===== config.mk =====
export PLATFORM = asap7
export DESIGN_NAME = ram_sp_clr
export DESIGN_NICKNAME = d
export VERILOG_FILES = /design/src/rtl/ram_sp_clr.sv
export SDC_FILE = /design/constraint.sdc
export NUM_CORES = 1
export LEC_CHECK = 0
export ABC_AREA = 1
export ABC_CLOCK_PERIOD_IN_PS = 700
export BUFFER_PORTS_ARGS = -buffer_cell BUFx4_ASAP7_75t_R
export CORE_UTILIZATION = 55
export CORNER = WC
export DETAILED_ROUTE_END_ITERATION = 12
export PLACE_DENSITY_LB_ADDON = 0.12
export SETUP_SLACK_MARGIN = 5.0
export SLEW_MARGIN = 10
export SYNTH_ARGS = -nofsm -noshare
export SYNTH_HDL_FRONTEND = slang
export SYNTH_SLANG_ARGS = --single-unit

===== constraint.sdc =====
# times in ps, capacitances in fF
create_clock -name clk -period 700 [get_ports clk]
set_input_delay 175 -clock clk [delete_from_list [all_inputs] [get_ports clk]]
set_output_delay 175 -clock clk [all_outputs]
set_load 0.5 [all_outputs]

===== src/rtl/ram_sp_clr.sv =====
// Single-port RAM with synchronous write, registered read + valid strobe,
// and a clear sequencer that fills the array with CLEAR_VAL after reset or on request.
module ram_sp_clr #(
  parameter int                 DATA_W    = 4,
  parameter int                 ADDR_W    = 4,
  parameter int                 DEPTH     = 16,
  parameter logic [DATA_W-1:0]  CLEAR_VAL = '0
) (
  input  logic              clk,
  input  logic              rst,
  input  logic              we,
  input  logic              re,
  input  logic [ADDR_W-1:0] addr,
  input  logic [DATA_W-1:0] data_in,
  input  logic              clr_req,
  output logic [DATA_W-1:0] data_out,
  output logic              rd_valid,
  output logic              busy
);

  localparam int                IDX_W   = (DEPTH > 1) ? $clog2(DEPTH) : 1;
  localparam logic [ADDR_W:0]   DEPTH_L = (ADDR_W+1)'(DEPTH);
  localparam logic [ADDR_W-1:0] LAST    = ADDR_W'(DEPTH - 1);

  typedef enum logic {CLEAR, READY} state_t;

  state_t            state, state_nxt;
  logic [ADDR_W-1:0] cnt, cnt_nxt;
  logic [DATA_W-1:0] mem [DEPTH];

  logic              in_range, acc, wr_en, rd_en;
  logic [IDX_W-1:0]  aidx, cidx;
  logic [DATA_W-1:0] rd_word;

  assign in_range = ({1'b0, addr} < DEPTH_L);
  // A clear request wins over any access presented in the same cycle.
  assign acc      = (state == READY) && !clr_req;
  assign wr_en    = acc && we && in_range;
  assign rd_en    = acc && re;
  assign aidx     = addr[IDX_W-1:0];
  assign cidx     = cnt[IDX_W-1:0];
  assign busy     = (state == CLEAR);

  always_comb begin
    state_nxt = state;
    cnt_nxt   = cnt;
    case (state)
      CLEAR: begin
        if (cnt == LAST) begin
          state_nxt = READY;
          cnt_nxt   = '0;
        end else begin
          cnt_nxt   = cnt + 1'b1;
        end
      end
      READY: begin
        if (clr_req) state_nxt = CLEAR;
      end
      default: state_nxt = CLEAR;
    endcase
  end

  always_ff @(posedge clk) begin
    if (rst) begin
      state <= CLEAR;
      cnt   <= '0;
    end else begin
      state <= state_nxt;
      cnt   <= cnt_nxt;
    end
  end

  // Array has no reset; the reset edge itself leaves contents untouched.
  always_ff @(posedge clk) begin
    if (!rst) begin
      if (state == CLEAR)
        mem[cidx] <= CLEAR_VAL;
      else if (wr_en)
        mem[aidx] <= data_in;
    end
  end

  // Write-first on a same-cycle write; out-of-range reads return zero.
  always_comb begin
    rd_word = '0;
    if (in_range) rd_word = we ? data_in : mem[aidx];
  end

  always_ff @(posedge clk) begin
    if (rst) begin
      data_out <= '0;
      rd_valid <= 1'b0;
    end else begin
      rd_valid <= rd_en;
      if (rd_en) data_out <= rd_word;
    end
  end

endmodule

==> results of run 1 <==
[cell usage after synthesis, types with 7 or more instances]
cell and count:
OAI21x1 100, DFFHQNx1 74, INVx1 63, NAND2x1 51, AOI21x1 41, OA21x2 33
NOR2x1 27, AO21x1 25, BUFx2 17, OR3x1 14, NOR2x2 11, BUFx3 8
AND2x2 7
[where the power goes]
part | switching (W) | leakage (nW) | internal, W
sequential | 0.00000305 | 203 | 0.000107
combinational | 0.0000201 | 545 | 0.0000144
clock | 0.0000355 | 21.3 | 0.0000217
[per-layer routing]
metal,part of all wire,vias to the layer above,GRT usage
M2,0.43,2244,0.2395
M4,0.075,18,0.01834
M1,-,1647,-
M7,0,-,0
M3,0.48,167,0.1843
M5,0.018,0,0.02840
M6,0,0,0
[path summary, 6_finish.rpt]
path	startpoint	endpoint	cells past startpoint
setup / recovery	state	mem[6][0]	9
hold / removal	mem[13][0]	mem[13][0]	1
setup reg to reg	state	mem[6][0]	9
hold reg to reg	mem[13][0]	mem[13][0]	1
[per-stage QoR]
stage          total power [W]  cell area (um2)  utilization  setup slack (ps)  hold slack (ps)
4_1_cts              0.0002027            65.45       0.6089             131.5            78.93
3_3_place_gp         0.0001489            64.04       0.5958             59.64            78.89
6_report             0.0002022            65.45       0.6089             132.3            78.94
3_5_place_dp         0.0001492            64.04       0.5958             51.73            79.61
2_1_floorplan        0.0001445            61.21            -             154.1            77.29
5_1_grt              0.0002084            65.45       0.6089             104.3            80.71
[cell usage in the layout (no fill, tap or decap)]
cell	count
NAND2x2	6
INVx1	63
BUFx3	2
DFFHQNx1	74
BUFx4f	2
AOI21x1	41
OAI21x1	100
INVx2	3
NAND2x1	51
OA21x2	33
NOR3x1	1
AND3x1	5
NOR2x2	11
AND2x2	7
INVx5	2
NOR2x1	27
BUFx10	1
BUFx4	18
BUFx2	21
AOI22x1	4
OR3x1	14
INVx3	3
AO21x1	25
[logic make-up (layout without fill, tap and decap cells)]
group | after synthesis | in the layout | share of synthesized area
buf+inv | 94 | 115 | 0.08671
compound gates | 203 | 203 | 0.3690
flops | 74 | 74 | 0.3525
simple gates | 122 | 122 | 0.1918
[worst max-delay path: cells and delay by family (launching register included)]
| family | cells | cell delay [ps] |
|---|---|---|
| flops | 1 | 120 |
| compound gates | 3 | 68 |
| buf+inv | 1 | 89 |
| simple gates | 5 | 261 |
[area by class of cell]
class | count | area, um2
Inverter | 68 | 3.106
Clock buffer | 13 | 1.166
Timing Repair Buffer | 31 | 2.814
Fill cell | 618 | 42.03
Clock inverter | 3 | 0.2479
Sequential cell | 74 | 21.58
Multi-Input combinational cell | 325 | 34.32
Tap cell | 76 | 2.216
[flip-flops by register name, indices dropped and copies added (netlist names)]
signal / cells
cidx: 4
rd_valid: 1
state: 1
mem: 64
data_out: 4
==> run metrics, run 1 <==
# DRC=0; core area=approximately 110 um2; gr usage total=0.09654; syn_nets=506; DP Wirelength=868.8 um; vias in the first global route=~3800; Synth Register Bits=74; proportion of layout cells with a drive suffix above 1=0.2121; routed wl M3=approximately 580 um; Placed Instances=between 500 and 600; row cnt=38; Avg Vias per Cell=between 6 and 7; I/O Buffers=18; wl on M2=510 um; highest clock rate=1761 MHz; Yosys top cell area share=0.3525; largest area contributor in the netlist=DFFHQNx1; post-route clock period utilization=0.8110; number of setup buffers added after CTS=0; crit path time final=567.7 ps; clk root buf=BUFx2; element type at the critical path end=register; P&R area growth vs syn=6.932%; worst path cell trace=NOR2x2, NAND2x2, NAND2x1, OAI21x1, AND2x2, NAND2x1, BUFx2, OAI21x1, OAI21x1; Tightest Pin Transition=around 270 ps; r2r setup slk=about 130 ps; clk slew on worst S/H paths=59 ps; Num CTS Buffers=9; Setup Skew=9.050 ps; drt initial violations=between 40 and 50; Async SR Flop Fraction=0; non-filler cells, final=590; area of the mapped netlist=61.21 um2; Mean Syn Cell Area=approximately 0.12 um2; total number of vias=between 4000 and 5000; total overflow reported by the global router=0; post-cts resize count=0; P_leak=between 700 and 800 nW; Die X=~13 um; Max Buffers Root-to-Sink=2; Synth warnings=1; Peak supply drop=1762 uV; DR WL/cell=a little over 2 um; M4 WL=90 um; Setup CP Type=register to register; Max Slew Vio Count=0; type of origin of the critical path=register; Post-Route WL=1.199 mm; Synth area leaders=DFFHQNx1, OAI21x1, AOI21x1, NAND2x1, OA21x2; CTS Hold Bufs=0; global-route wire length before repair=just under 2 mm; setup TNS=0 ps; Max FO, Critical Path=13; Post-Synthesis Cells=approximately 490; drt pass-1 iters=2; DIE HEIGHT=12.55 um; max cap viols=0; nets=around 520; outcome=complete, no violations; endpoints failing hold=0; Top FF cell, synth=DFFHQNx1; Final ANT Viol Nets=0; Die ar.=between 150 and 200 um2; critical path required time=roughly 780 ps; # H-tree levels=3; # setup viols final=0; CP most frequent cell=OAI21x1; max incr delay on CP=around 120 ps; IO Pins=19; Max stage delay cell, worst path=DFFHQNx1; clock sinks=74; count of cell types in the netlist=21; power per cell area=about 3100 nW/um2; RSZ-0062 raised after global routing=false; largest net degree at the start of global routing=37; WP data arrival=between 600 and 700 ps; sequential-to-total area share from yosys stat=0.3525; CTS tree=done; Initial Util=0.5695; later-pin clock latency in the skew report=approximately 100 ps; path category of the worst min-delay check=register to register; max-slew headroom at the worst pin=0.1482; final RePlAce weighted congestion=between 0.5 and 0.6; Ant. Diodes=0
Power figures use the tool's default switching activity.
==> run 2: changes to the inputs <==
--- a/config.mk
+++ b/config.mk
@@ -6,7 +6,7 @@
 export NUM_CORES = 1
 export LEC_CHECK = 0
 export ABC_AREA = 1
-export ABC_CLOCK_PERIOD_IN_PS = 700
+export ABC_CLOCK_PERIOD_IN_PS = 557
 export BUFFER_PORTS_ARGS = -buffer_cell BUFx4_ASAP7_75t_R
 export CORE_UTILIZATION = 55
 export CORNER = WC
==> constraint.sdc (replaced) <==
# times in ps, capacitances in fF
create_clock -name clk -period 557 [get_ports clk]
set_input_delay 139.25 -clock clk [delete_from_list [all_inputs] [get_ports clk]]
set_output_delay 139.25 -clock clk [all_outputs]
set_load 0.5 [all_outputs]
==> run 2 against run 1 <==
  * Cell area up 3.7%
  * First-iteration DRC count is 33% higher
  * Count of clock-buffer cells in the layout did not move
  * Maximum frequency grew 11%
  * Sequential share of layout area down 1.2 points
  * Setup slack worse by 85 ps
  * Core utilization grew 2.3 points
  * Cell count is 3.1% higher
  * Register-to-register slack worse by 85 ps
  * Power rose by 40%
  * Critical path depth unchanged
  * Flip-flop and latch count unchanged
  * Critical path type unchanged
  * Critical endpoint is now mem[15][2]
  * Highest routed layer unchanged
==> run metrics, run 2 (synthesis gave the netlist of run 1 again) <==
P_leak=829.3 nW (was 769.2 nW); # H-tree levels=3 (unchanged); total number of vias=4123 (was 4076); post-cts resize count=0 (unchanged); r2r startpoint=state (unchanged); DP Wirelength=900.1 um (was 868.8 um); gr usage total=0.09780 (was 0.09654); element type at the critical path end=register (unchanged); Placed Instances=592 (was 574); Hold Crit Start=re (was mem[13][0]); power per cell area=4161 nW/um2 (was 3089 nW/um2); post-route clock period utilization=0.9152 (was 0.8110); max cap viols=0 (unchanged); WP data arrival=588 ps (was 644 ps); IO Pins=19 (unchanged); leading cell type in the layout, fill and taps excluded=OAI21x1 (unchanged); Max Slew Vio Count=0 (unchanged); # setup viols final=0 (unchanged); total overflow reported by the global router=0 (unchanged); path category of the worst min-delay check=input port to register (was register to register); RSZ-0062 raised after global routing=false (unchanged); Num CTS Buffers=9 (unchanged); Peak supply drop=2193 uV (was 1762 uV); Max stage delay cell, worst path=DFFHQNx1 (unchanged); drt pass-1 iters=4 (was 2); CTS tree=done (unchanged); Largest Register=mem (unchanged); row cnt=38 (unchanged); type of origin of the critical path=register (unchanged); clk slew on worst S/H paths=62 ps (was 59 ps); highest clock rate=1962 MHz (was 1761 MHz); proportion of layout cells with a drive suffix above 1=0.2387 (was 0.2121); CP most frequent cell=NAND2x1 (was OAI21x1); endpoints failing hold=0 (unchanged); largest net degree at the start of global routing=37 (unchanged); number of setup buffers added after CTS=0 (unchanged); Final ANT Viol Nets=0 (unchanged); max incr delay on CP=122 ps (was 120 ps); most frequent cells in the layout=OAI21x1, DFFHQNx1, INVx1 (unchanged); worst path cell trace=NOR2x2, NAND2x2, NAND2x1, OAI21x1, INVx5, NAND2x1, NOR2x2, NAND2x1, OA21x2 (was NOR2x2, NAND2x2, NAND2x1, OAI21x1, AND2x2, NAND2x1, BUFx2, OAI21x1, OAI21x1); CP delay by family, top=simple AND/OR/NAND/NOR gates (unchanged); routed wl M3=579 um (was 577 um); Worst Hold End=rd_valid (was mem[13][0]); area of the multi-input gates=34.32 um2 (unchanged); Setup Skew=12.10 ps (was 9.050 ps); FF-to-FF path depth=9 (unchanged); critical path required time=635 ps (was 776 ps); crit path time final=509.7 ps (was 567.7 ps); Ant. Diodes=0 (unchanged); final RePlAce weighted congestion=0.5629 (was 0.5623); # DRC=0 (unchanged); core area=107.5 um2 (unchanged); Max FO, Critical Path=8 (was 13); Post-Route WL=1.215 mm (was 1.199 mm); max-slew headroom at the worst pin=0.3891 (was 0.1482); setup TNS=0 ps (unchanged); vias in the first global route=3871 (was 3814); DIE HEIGHT=12.55 um (unchanged); CTS Hold Bufs=0 (unchanged); FF/Latch Area=21.58 um2 (unchanged); Initial Util=0.5695 (unchanged); wl on M2=512 um (was 510 um); Setup CP Type=register to register (unchanged); outcome=complete, no violations (unchanged); M4 WL=98 um (was 90 um); clk root buf=BUFx2 (unchanged); r2r setup slk=47 ps (was 132 ps); Buf/Inv on CP=1 (unchanged); Avg Vias per Cell=6.781 (was 6.908); max reg flops=64 (unchanged); drt initial violations=60 (was 45); P&R area growth vs syn=10.93% (was 6.932%); I/O Buffers=18 (unchanged); final instance area=67.90 um2 (was 65.45 um2); non-filler cells, final=608 (was 590); fillers=575 (was 618); FF-to-FF End=mem[15][2] (was mem[6][0]); Max Buffers Root-to-Sink=2 (unchanged); Hold Path Depth=2 (was 1); Die X=12.55 um (unchanged); DR WL/cell=1.998 um (was 2.032 um); later-pin clock latency in the skew report=103 ps (was 102 ps); nets=540 (was 522); Tightest Pin Transition=195.5 ps (was 272.6 ps); clock sinks=74 (unchanged); placed cell areas=65.79 um2 (was 64.04 um2); Die ar.=157.5 um2 (unchanged); global-route wire length before repair=1.972 mm (was 1.925 mm)
[run 2: cell types whose count changed in the layout (fill, tap and decap cells not counted), sizes merged]
cell  before  now
BUF       44   62
[run 2: how the worst max path moves through the flow]
| stage | start | end | cells past startpoint |
|---|---|---|---|
| after floorplan | rst | mem[9][0] | 10 |
| after global placement | we | mem[15][0] | 11 |
| after detailed placement | we | mem[9][1] | 12 |
| after CTS | state | mem[9][1] | 10 |
| after global routing | state | mem[9][1] | 10 |
| final | state | mem[15][2] | 9 |
[run 2: power by group]
| part | internal [W] | switching (W) |
|---|---|---|
| combinational | 0.0000195 | 0.0000257 |
| clock | 0.0000517 | 0.0000469 |
| sequential | 0.000134 | 0.00000382 |
| total | 0.000205 | 0.0000765 |
[run 2: per-layer routing]
metal / up-vias / share of wire / track usage
M6: 0 / 0 / 0
M1: 1683 / - / -
M2: 2217 / 0.42 / 0.2426
M4: 20 / 0.081 / 0.01512
M3: 203 / 0.48 / 0.1906
M5: 0 / 0.020 / 0.02712
M7: - / 0 / 0
[run 2: stage by stage]
stage | hold slack (ps) | setup slack, ps | util | power, W
detailed placement | 79.38 | 1.890 | 0.6120 | 0.0001890
floorplan | 77.29 | 46.83 | - | 0.0001815
global placement | 78.60 | 9.021 | 0.6120 | 0.0001887
global route | 64.53 | 25.32 | 0.6317 | 0.0002900
CTS | 69.44 | 46.63 | 0.6317 | 0.0002829
finish | 73.40 | 47.25 | 0.6317 | 0.0002825
[run 2: layout make-up]
cell class	instances	area share
Tap cell	76	0.03264
Inverter	68	0.04574
Clock buffer	13	0.02727
Multi-Input combinational cell	325	0.5055
Timing Repair Buffer	49	0.06721
Sequential cell	74	0.3178
Clock inverter	3	0.003865
[run 2: worst reg2reg max path: stages (launching register included)]
cell and delay [ps]:
DFFHQNx1 122, NOR2x2 50, NAND2x2 56, NAND2x1 29, OAI21x1 33, INVx5 25
NAND2x1 57, NOR2x2 56, NAND2x1 26, OA21x2 34
==> run 3: changes to the inputs <==
--- a/config.mk
+++ b/config.mk
@@ -7,10 +7,10 @@
 export LEC_CHECK = 0
 export ABC_AREA = 1
 export ABC_CLOCK_PERIOD_IN_PS = 557
-export BUFFER_PORTS_ARGS = -buffer_cell BUFx4_ASAP7_75t_R
 export CORE_UTILIZATION = 55
 export CORNER = WC
 export DETAILED_ROUTE_END_ITERATION = 12
+export DONT_BUFFER_PORTS = 1
 export PLACE_DENSITY_LB_ADDON = 0.12
 export SETUP_SLACK_MARGIN = 5.0
 export SLEW_MARGIN = 10
==> run 3 against run 2 <==
  * Maximum frequency fell by 1.5%
  * Cell count down 4.9%
  * Register-to-register slack lost 8 ps
  * Highest routed layer unchanged
  * Cell area shrank 5.5%
  * Power fell by 13%
  * Die area is the same
==> run metrics, run 3 (synthesis gave the netlist of run 1 again) <==
drt initial violations=38 (was 60); endpoints failing hold=0 (unchanged); I/O Buffers=0 (was 18); Max Slew Vio Count=0 (unchanged); WP data arrival=590 ps (was 588 ps); power per cell area=3848 nW/um2 (was 4161 nW/um2); # DRC=0 (unchanged); post-place setup slack=25.71 ps (was 1.890 ps); clock sinks=74 (unchanged); highest clock rate=1933 MHz (was 1962 MHz); setup TNS=0 ps (unchanged); Worst Hold End=data_out[0] (was rd_valid); vias in the first global route=3577 (was 3871); Max Buffers Root-to-Sink=2 (unchanged); Max stage delay cell, worst path=DFFHQNx1 (unchanged); Final WS setup=39.73 ps (was 47.25 ps); element type at the critical path end=register (unchanged); Peak supply drop=2417 uV (was 2193 uV); Setup CP Type=register to register (unchanged); CTS tree=done (unchanged); Die ar.=157.5 um2 (unchanged); FF-to-FF End=mem[14][1] (was mem[15][2]); # H-tree levels=3 (unchanged); clk slew on worst S/H paths=55 ps (was 62 ps); post-route clock period utilization=0.9287 (was 0.9152); global-route wire length before repair=1.855 mm (was 1.972 mm); gr usage total=0.09299 (was 0.09780); largest net degree at the start of global routing=40 (was 37); # setup viols final=0 (unchanged); core area=107.5 um2 (unchanged); total overflow reported by the global router=0 (unchanged); Initial Util=0.5695 (unchanged); Hold Crit Start=rst (was re); P&R area growth vs syn=4.835% (was 10.93%); Hold Path Depth=1 (was 2); Die X=12.55 um (unchanged); CTS Hold Bufs=0 (unchanged); P_leak=739.4 nW (was 829.3 nW); FF-to-FF path depth=9 (unchanged); Post-Route WL=1.170 mm (was 1.215 mm); row cnt=38 (unchanged); Largest Register=mem (unchanged); IO Pins=19 (unchanged); nets=510 (was 540); RSZ-0062 raised after global routing=false (unchanged); Final ANT Viol Nets=0 (unchanged); path category of the worst min-delay check=input port to register (unchanged); clk root buf=BUFx2 (unchanged); proportion of layout cells with a drive suffix above 1=0.1932 (was 0.2387); critical path required time=630 ps (was 635 ps); later-pin clock latency in the skew report=98 ps (was 103 ps); Tightest Pin Transition=229.2 ps (was 195.5 ps); drt pass-1 iters=3 (was 4); max cap viols=0 (unchanged); Setup Skew=8.461 ps (was 12.10 ps); max-slew headroom at the worst pin=0.2838 (was 0.3891); number of setup buffers added after CTS=0 (unchanged); Ant. Diodes=0 (unchanged); outcome=complete, no violations (unchanged); final RePlAce weighted congestion=0.5739 (was 0.5629); type of origin of the critical path=register (unchanged); max reg flops=64 (unchanged); Max FO, Critical Path=8 (unchanged); DP Wirelength=863.4 um (was 900.1 um); Avg Vias per Cell=7.028 (was 6.781); r2r startpoint=state (unchanged); most frequent cells in the layout=OAI21x1, DFFHQNx1, INVx1 (unchanged); post-cts resize count=0 (unchanged); DIE HEIGHT=12.55 um (unchanged); max incr delay on CP=121 ps (was 122 ps); DR WL/cell=2.024 um (was 1.998 um); wl on M2=481 um (was 512 um); crit path time final=517.3 ps (was 509.7 ps); M4 WL=113 um (was 98 um); Num CTS Buffers=9 (unchanged); routed wl M3=556 um (was 579 um); total number of vias=4062 (was 4123); CP most frequent cell=OAI21x1 (was NAND2x1); leading cell type in the layout, fill and taps excluded=OAI21x1 (unchanged); worst path cell trace=NOR2x2, NAND2x2, NAND2x1, OAI21x1, INVx5, NAND2x1, BUFx2, OAI21x1, OAI21x1 (was NOR2x2, NAND2x2, NAND2x1, OAI21x1, INVx5, NAND2x1, NOR2x2, NAND2x1, OA21x2); r2r setup slk=40 ps (was 47 ps)
## run 3: per-stage QoR
stage          hold WS [ps]  instances  total power [W]    util  cell area, um2
4_1_cts               15.84        578        0.0002474  0.5970           64.17
3_5_place_dp          79.34        562        0.0001823  0.5841           62.78
6_report              17.70        578        0.0002469  0.5970           64.17
3_3_place_gp          79.55        562        0.0001820  0.5841           62.78
5_1_grt               5.447        578        0.0002545  0.5970           64.17
2_1_floorplan         77.29        493        0.0001815       -           61.21
## run 3: final cells by class
cell class	instances	area (um2)
inverter	68	3.106
clock buffer	15	1.312
clock inverter	1	0.07290
sequential	74	21.58
multi-input combinational	325	34.32
timing repair buffer	19	1.560
fill	599	43.32
tap	76	2.216
## run 3: worst max-delay path, delay by kind of cell (launching register included)
| family | cells | cell delay [ps] |
|---|---|---|
| flip-flops | 1 | 121 |
| AO/OA/AOI/OAI | 3 | 83 |
| AND/OR/NAND/NOR | 4 | 179 |
| buffers and inverters | 2 | 103 |
## run 3: how the worst max path moves through the flow
stage	start	endpoint	slack [ps]	cells past startpoint
2_1_floorplan	rst	mem[9][0]	47	10
3_3_place_gp	we	mem[8][0]	32	9
3_5_place_dp	we	mem[3][0]	26	9
4_1_cts	state	mem[14][3]	39	9
5_1_grt	state	mem[5][0]	11	9
6_report	state	mem[14][1]	40	9
## run 3: layer usage
layer	up-vias	GRT usage	share of wire
M2	2238	0.2288	0.41
M3	178	0.1762	0.48
M7	-	0	0
M6	0	0	0
M1	1623	-	-
M5	0	0.02072	0.015
M4	23	0.02776	0.097
## run 3: power breakdown
group,total [W],internal [W],switching (W)
Combinational,0.0000389,0.0000169,0.0000215
Sequential,0.000138,0.000134,0.00000385
Clock,0.0000700,0.0000283,0.0000417
